$ cat src/rtl/sevenseg_pkg.sv
// sevenseg_pkg
// Shared constants for the 7-segment scan driver: active-low segment
// patterns for the decimal digits, the blank and dash patterns, the
// all-anodes-off value and a helper that turns a digit index into a
// one-hot-low anode vector.
// Segment vectors are ordered {g,f,e,d,c,b,a}; a 0 lights the segment.
package sevenseg_pkg;

  localparam logic [6:0] SEG_BLANK = 7'h7F;
  localparam logic [6:0] SEG_DASH  = 7'h3F;

  localparam logic [6:0] SEG_0 = 7'b1000000;
  localparam logic [6:0] SEG_1 = 7'b1111001;
  localparam logic [6:0] SEG_2 = 7'b0100100;
  localparam logic [6:0] SEG_3 = 7'b0110000;
  localparam logic [6:0] SEG_4 = 7'b0011001;
  localparam logic [6:0] SEG_5 = 7'b0010010;
  localparam logic [6:0] SEG_6 = 7'b0000010;
  localparam logic [6:0] SEG_7 = 7'b1111000;
  localparam logic [6:0] SEG_8 = 7'b0000000;
  localparam logic [6:0] SEG_9 = 7'b0010000;

  localparam logic [3:0] ANODE_OFF = 4'b1111;

  // Digit index 0 is the rightmost digit, driven by an[0].
  function automatic logic [3:0] anode_select(input logic [1:0] idx);
    return ~(4'b0001 << idx);
  endfunction

endpackage

$ cat src/rtl/bcd_to_7seg.sv
// bcd_to_7seg
// Combinational BCD nibble to active-low 7-segment pattern decoder.
// Nibbles above 9 are not valid BCD and are shown as a single dash so a
// corrupted value is visible on the display instead of a random glyph.
// Ports:
//   nibble  in  4  BCD digit
//   seg     out 7  {g,f,e,d,c,b,a}, active-low
module bcd_to_7seg
  import sevenseg_pkg::*;
(
  input  logic [3:0] nibble,
  output logic [6:0] seg
);

  always_comb begin
    seg = SEG_DASH;
    case (nibble)
      4'd0:    seg = SEG_0;
      4'd1:    seg = SEG_1;
      4'd2:    seg = SEG_2;
      4'd3:    seg = SEG_3;
      4'd4:    seg = SEG_4;
      4'd5:    seg = SEG_5;
      4'd6:    seg = SEG_6;
      4'd7:    seg = SEG_7;
      4'd8:    seg = SEG_8;
      4'd9:    seg = SEG_9;
      default: seg = SEG_DASH;
    endcase
  end

endmodule

$ cat src/rtl/sevenseg_scan_driver.sv
// sevenseg_scan_driver
// Time-multiplexes two packed-BCD bytes onto a 4-digit common-anode
// 7-segment display. Each frame is four digit slots of REFRESH_DIV cycles;
// the first BLANK_CYCLES of every slot keep all anodes off so the previous
// digit's segments cannot ghost onto the next anode. Inputs are snapshotted
// once per frame so a value changing mid-frame never tears. The left-pair
// tens digit can be suppressed when zero (LZ_BLANK_LEFT).
// Optional feature: define SEVENSEG_BLINK_EN to blink digits 3..2 while
// blink_left is set; without it blink_left is ignored.
// Ports:
//   clk            in  1  system clock
//   rst            in  1  synchronous active-high reset
//   display_left   in  8  BCD, [7:4] -> digit 3, [3:0] -> digit 2
//   display_right  in  8  BCD, [7:4] -> digit 1, [3:0] -> digit 0
//   blink_left     in  1  blink request for digits 3..2
//   an             out 4  anode enables, active-low, an[0] = rightmost
//   seg            out 7  {g,f,e,d,c,b,a}, active-low
//   dp             out 1  decimal point, active-low, always off
module sevenseg_scan_driver
  import sevenseg_pkg::*;
#(
  parameter int REFRESH_DIV   = 100000,
  parameter int BLANK_CYCLES  = 16,
  parameter int LZ_BLANK_LEFT = 1,
  parameter int BLINK_DIV     = 25000000
) (
  input  logic       clk,
  input  logic       rst,
  input  logic [7:0] display_left,
  input  logic [7:0] display_right,
  input  logic       blink_left,
  output logic [3:0] an,
  output logic [6:0] seg,
  output logic       dp
);

  localparam int PW = (REFRESH_DIV > 1) ? $clog2(REFRESH_DIV) : 1;
  localparam logic [PW-1:0] PRESCALE_MAX = PW'(REFRESH_DIV - 1);
  localparam logic [PW-1:0] BLANK_END    = PW'(BLANK_CYCLES);

  logic [PW-1:0] prescaler;
  logic [1:0]    digit_idx;
  logic [7:0]    shadow_left;
  logic [7:0]    shadow_right;
  logic          tick;
  logic          frame_start;
  logic [7:0]    cur_left;
  logic [7:0]    cur_right;
  logic [3:0]    nibble;
  logic [6:0]    dec_seg;
  logic [6:0]    seg_next;
  logic [3:0]    an_next;
  logic          in_blank;
  logic          lz_mute;
  logic          blink_mute;
  logic          unused_cfg;

  assign tick        = (prescaler == PRESCALE_MAX);
  assign frame_start = (prescaler == '0) && (digit_idx == 2'd0);
  assign in_blank    = (prescaler < BLANK_END);
  assign dp          = 1'b1;

  // In the snapshot cycle the freshly sampled inputs are what the shadow
  // will hold, so decode from them directly; this keeps the frame coherent
  // even when BLANK_CYCLES is zero and slot 0 is visible immediately.
  assign cur_left  = frame_start ? display_left  : shadow_left;
  assign cur_right = frame_start ? display_right : shadow_right;

  // blink_left and BLINK_DIV only matter when blinking is compiled in.
  assign unused_cfg = blink_left ^ (BLINK_DIV > 0);

  // Pick the nibble belonging to the digit currently being scanned.
  always_comb begin
    nibble = cur_right[3:0];
    case (digit_idx)
      2'd0: nibble = cur_right[3:0];
      2'd1: nibble = cur_right[7:4];
      2'd2: nibble = cur_left[3:0];
      2'd3: nibble = cur_left[7:4];
      default: nibble = cur_right[3:0];
    endcase
  end

  bcd_to_7seg u_decoder (
    .nibble (nibble),
    .seg    (dec_seg)
  );

  assign lz_mute = (LZ_BLANK_LEFT != 0) && (digit_idx == 2'd3) &&
                   (cur_left[7:4] == 4'd0);

`ifdef SEVENSEG_BLINK_EN
  localparam int BW = (BLINK_DIV > 1) ? $clog2(BLINK_DIV) : 1;
  localparam logic [BW-1:0] BLINK_MAX = BW'(BLINK_DIV - 1);

  logic [BW-1:0] blink_cnt;
  logic          blink_phase;
  logic          shadow_blink;
  logic          cur_blink;

  assign cur_blink  = frame_start ? blink_left : shadow_blink;
  assign blink_mute = !blink_phase && cur_blink && digit_idx[1];

  // Free-running blink timebase; phase 1 means the digits are visible.
  // The blink request is captured with the frame data so it cannot tear.
  always_ff @(posedge clk) begin
    if (rst) begin
      blink_cnt    <= '0;
      blink_phase  <= 1'b1;
      shadow_blink <= 1'b0;
    end else begin
      if (blink_cnt == BLINK_MAX) begin
        blink_cnt   <= '0;
        blink_phase <= ~blink_phase;
      end else begin
        blink_cnt <= blink_cnt + 1'b1;
      end
      if (frame_start) begin
        shadow_blink <= blink_left;
      end
    end
  end
`else
  assign blink_mute = 1'b0;
`endif

  // Next output values; the anode still scans while a digit is muted so
  // the duty cycle of the remaining digits does not change.
  always_comb begin
    an_next  = ANODE_OFF;
    seg_next = SEG_BLANK;
    if (!in_blank) begin
      an_next = anode_select(digit_idx);
      if (lz_mute || blink_mute) begin
        seg_next = SEG_BLANK;
      end else begin
        seg_next = dec_seg;
      end
    end
  end

  // Slot timing, frame snapshot and registered outputs.
  always_ff @(posedge clk) begin
    if (rst) begin
      prescaler    <= '0;
      digit_idx    <= 2'd0;
      shadow_left  <= 8'h00;
      shadow_right <= 8'h00;
      an           <= ANODE_OFF;
      seg          <= SEG_BLANK;
    end else begin
      if (tick) begin
        prescaler <= '0;
        digit_idx <= digit_idx + 2'd1;
      end else begin
        prescaler <= prescaler + 1'b1;
      end
      if (frame_start) begin
        shadow_left  <= display_left;
        shadow_right <= display_right;
      end
      an  <= an_next;
      seg <= seg_next;
    end
  end

endmodule

$ cat config.mk
export PLATFORM = asap7
export DESIGN_NAME = sevenseg_scan_driver
export DESIGN_NICKNAME = d
export VERILOG_FILES = /design/src/rtl/sevenseg_pkg.sv /design/src/rtl/bcd_to_7seg.sv /design/src/rtl/sevenseg_scan_driver.sv
export SDC_FILE = /design/constraint.sdc
export NUM_CORES = 1
export LEC_CHECK = 0
export ABC_AREA = 0
export BUFFER_PORTS_ARGS = -buffer_cell BUFx2_ASAP7_75t_R
export CORE_MARGIN = 1
export CORE_UTILIZATION = 30
export CORNER = BC
export CTS_CLUSTER_SIZE = 24
export DETAILED_ROUTE_END_ITERATION = 12
export MAX_ROUTING_LAYER = M5
export PLACE_DENSITY = 0.53
export SYNTH_ARGS = -nofsm -noshare
export SYNTH_HDL_FRONTEND = slang
export SYNTH_SLANG_ARGS = --single-unit
$ cat constraint.sdc
# times in ps, capacitances in fF
create_clock -name clk -period 290 [get_ports clk]
set_clock_uncertainty 10 [all_clocks]
set_input_delay 0 -clock clk [delete_from_list [all_inputs] [get_ports clk]]
set_output_delay 0 -clock clk [all_outputs]
set_load 3 [all_outputs]
==> reports/qor.csv <==
stage;metric;value;unit
logic_synthesis;YS warnings;1;
floorplanning;Die H;12.3;um
timing;Max Slew Vio Count;0;
timing;Fin. Hold Viols;0;
logic_synthesis;library cells used by synthesis;27;
cts;Reg clk slew, reported paths;32;ps
timing;measured slew at the worst slew-check pin;70.3;ps
logic_synthesis;Commonest cells post-synth;46 x DFFHQNx1, 26 x INVx1, 21 x AO21x1, 21 x NAND2x1, 19 x AND3x1;
layout;Ant. Diodes;0;
setup_path;WP data arrival;290;ps
setup_path;Slowest-stage cell, CP;DFFHQNx1;
detailed_routing;drt first-iter violations;46;
detailed_routing;wire length on M3;259;um
cts;Root Driver;BUFx2;
setup_path;WP data required;313;ps
cts;clock sink total;46;
placement;Port Buffer Count;28;
cts;cts bufs inserted;5;
timing;RSZ-0062 raised after global routing;no;
layout;ratio of cells with drive above 1 in the final layout;43.6;%
pwr;PD cells;12700;nW/um2
detailed_routing;M2 WL;247;um
cts;htree depth;2;
setup_path;CP bufs+invs;1;
layout;post-route non-filler standard cell count;404;
global_route;total global routing track utilization;6.30;%
setup_path;critical setup path kind;reg -> reg;
global_route;pin count of the biggest net entering global routing;17;
detailed_routing;average wire per standard cell;1.37;um
global_route;grt ovf;0;
logic_synthesis;area leader, netlist;DFFHQNx1;
setup_path;crit end category;register;
logic_synthesis;Synth Cell Area;32.1;um2
timing;period utilization;91.8;%
logic_synthesis;syn_nets;264;
floorplanning;Top Ports;31;
cts;PostCTS Resize Cnt;0;
global_route;vias in the first global route;2205;
setup_path;Top delay family on crit path;simple AND/OR/NAND/NOR gates;
detailed_routing;Antenna Nets Post-Route;0;
detailed_routing;DR vias/cell;5.47;
logic_synthesis;top cell type's share of synthesized area;41.8;%
timing;final-report setup violation count;0;
logic_synthesis;top-count cell post-synth;DFFHQNx1;
pwr;Leak;25.4;nW
floorplanning;die area;152;um2
placement;Post-DP HPWL;412;um
logic_synthesis;syn_area_per_cell;0.131;um2
detailed_routing;Post-route DRC;0;
global_route;global-route wire length before repair;961;um
cts;CTS tree;done;
layout;Layout Nets;346;
min_path;class of the worst hold path;in -> reg;
detailed_routing;DR pass1 iterations;4;
floorplanning;starting density of the core;30.3;%
logic_synthesis;Seq cells post-synth;46;
logic_synthesis;register area share after synthesis;41.8;%
logic_synthesis;FFs w/ async S/R, synth;0;%
placement;placer congestion estimate;0.564;
setup_path;crit path max fanout;16;
logic_synthesis;Area contributors post-synth;DFFHQNx1 42%, AO21x1 5.7%, NAND2x1 5.7%;
placement;placed cell count;348;
logic_synthesis;dominant synthesized flop cell;DFFHQNx1;
setup_path;CP dominant cell by count;AND5x1;
floorplanning;Rows;38;
setup_path;CP peak stage delay;51;ps
cts;Max clock buf depth;2;
floorplanning;Die Span X;12.3;um
detailed_routing;routed wl M4;33;um
run_status;status;finished, final reports clean;
timing;Setup TNS Final;0;ps
logic_synthesis;Post-Synthesis Cells;245;
setup_path;CP cell instances;AND5x1 -> AND5x1 -> BUFx6f -> AOI21x1 -> OA31x2 -> NAND2x1 -> AO21x1 -> AO221x1;
timing;Tmin final;266;ps
detailed_routing;Post-Route WL;555;um
timing;Slew HR;78.0;%
layout;fill count;551;
layout;Layout area overhead;26.8;%
flow_run;max cap viols;0;
pwr;VDD IR max;3.73;mV
setup_path;startpoint types;register;
timing;FMAX;3.76;GHz
floorplanning;core area;106;um2
detailed_routing;via count;2210;
cts;clock latency on the worst-skew pair;42;ps
==> placed cells by master (no fill, tap or decap) <==
master    count
OR4x1         2
NOR2x1       14
AND3x1       19
AND2x4        1
OR5x1         2
AO221x1       2
OA31x2        3
AO31x2        1
BUFx12        1
OA21x2        6
AOI21x1       6
OA211x2       7
AO21x1       21
BUFx4f        1
XNOR2x2       2
AND4x1        2
AND2x2       16
OR3x1        10
TIEHIx1       1
XOR2x2        8
BUFx6f        1
AND5x1        3
BUFx3         8
OAI21x1       7
NOR3x1        3
INVx1        26
OR2x2         6
NAND2x1      21
BUFx2        82
DFFHQNx1     46
==> worst paths after layout <==
path	slack (ps)	depth (start not counted)	to	from
setup / recovery	24	8	seg[3]$_SDFF_PP1_	prescaler[14]$_SDFF_PP0_
hold / removal	2	4	shadow_right[3]$_SDFF_PP0_	rst
setup reg to reg	24	8	seg[3]$_SDFF_PP1_	prescaler[14]$_SDFF_PP0_
hold reg to reg	38	2	prescaler[6]$_SDFF_PP0_	prescaler[6]$_SDFF_PP0_
==> worst register-to-register path, stage by stage, from the launching register on <==
cell and delay (ps):
DFFHQNx1 51, AND5x1 35, AND5x1 35, BUFx6f 21
AOI21x1 15, OA31x2 28, NAND2x1 25, AO21x1 20
AO221x1 19
==> where the power goes <==
part           internal [mW]  switching [mW]  total, mW
Clock                 0.0594          0.0768      0.136
Sequential             0.253         0.00605      0.259
Combinational         0.0642          0.0577      0.122
Total                  0.376           0.141      0.517
==> repair_timing <==
| action | 4_1_cts | 5_1_grt |
|---|---|---|
| setup buffers | 0 | 0 |
| hold endpoints to repair | 24 | 0 |
| hold buffers | 48 | 0 |
==> per-layer routing <==
| layer | track usage (%) | share of wire (%) |
|---|---|---|
| M7 | - | 0 |
| M6 | - | 0 |
| M5 | 1.40 | 2.5 |
| M4 | 1.69 | 5.9 |
| M3 | 9.73 | 47 |
| M2 | 10.7 | 45 |
==> sequential cells by signal (all words and copies together) (netlist names) <==
| register | flops |
|---|---|
| an | 4 |
| shadow_right | 8 |
| prescaler | 17 |
| digit_idx | 2 |
| seg | 7 |
| shadow_left | 8 |
==> stage by stage <==
stage	power [mW]	cell area, um2	hold WS, ps	setup WS [ps]	utilization [%]
floorplan	0.356	32.1	-4.58	5.81	-
global placement	0.370	36.4	9.64	24.1	34.4
detailed placement	0.370	36.4	9.40	22.7	34.4
CTS	0.520	40.7	0.573	23.3	38.5
global route	0.532	40.7	1.27	13.8	38.5
finish	0.517	40.7	2.05	23.8	38.5
==> cell families (layout without fill, tap and decap cells) <==
group                  Yosys count  in the layout  share of synthesized area, %
buffers and inverters           36            119                          6.00
AND/OR/NAND/NOR                 99             99                          28.5
XOR/XNOR                        10             10                          5.00
flip-flops                      46             46                          41.8
AO/OA/AOI/OAI                   53             53                          18.6
other                            1              1                         0.136
==> final cells by class <==
| cell class | instances | area (um2) | share of cell area [%] |
|---|---|---|---|
| clock buffers | 8 | 0.787 | 1.93 |
| inverters | 26 | 1.14 | 2.79 |
| multi-input cells | 162 | 16.7 | 41.1 |
| flip-flops and latches | 46 | 13.4 | 33.0 |
| well taps | 76 | 2.22 | 5.45 |
| tie cells | 1 | 0.0437 | 0.107 |
| repair buffers | 85 | 6.39 | 15.7 |
Note: power is estimated with default switching activity, not from simulation.
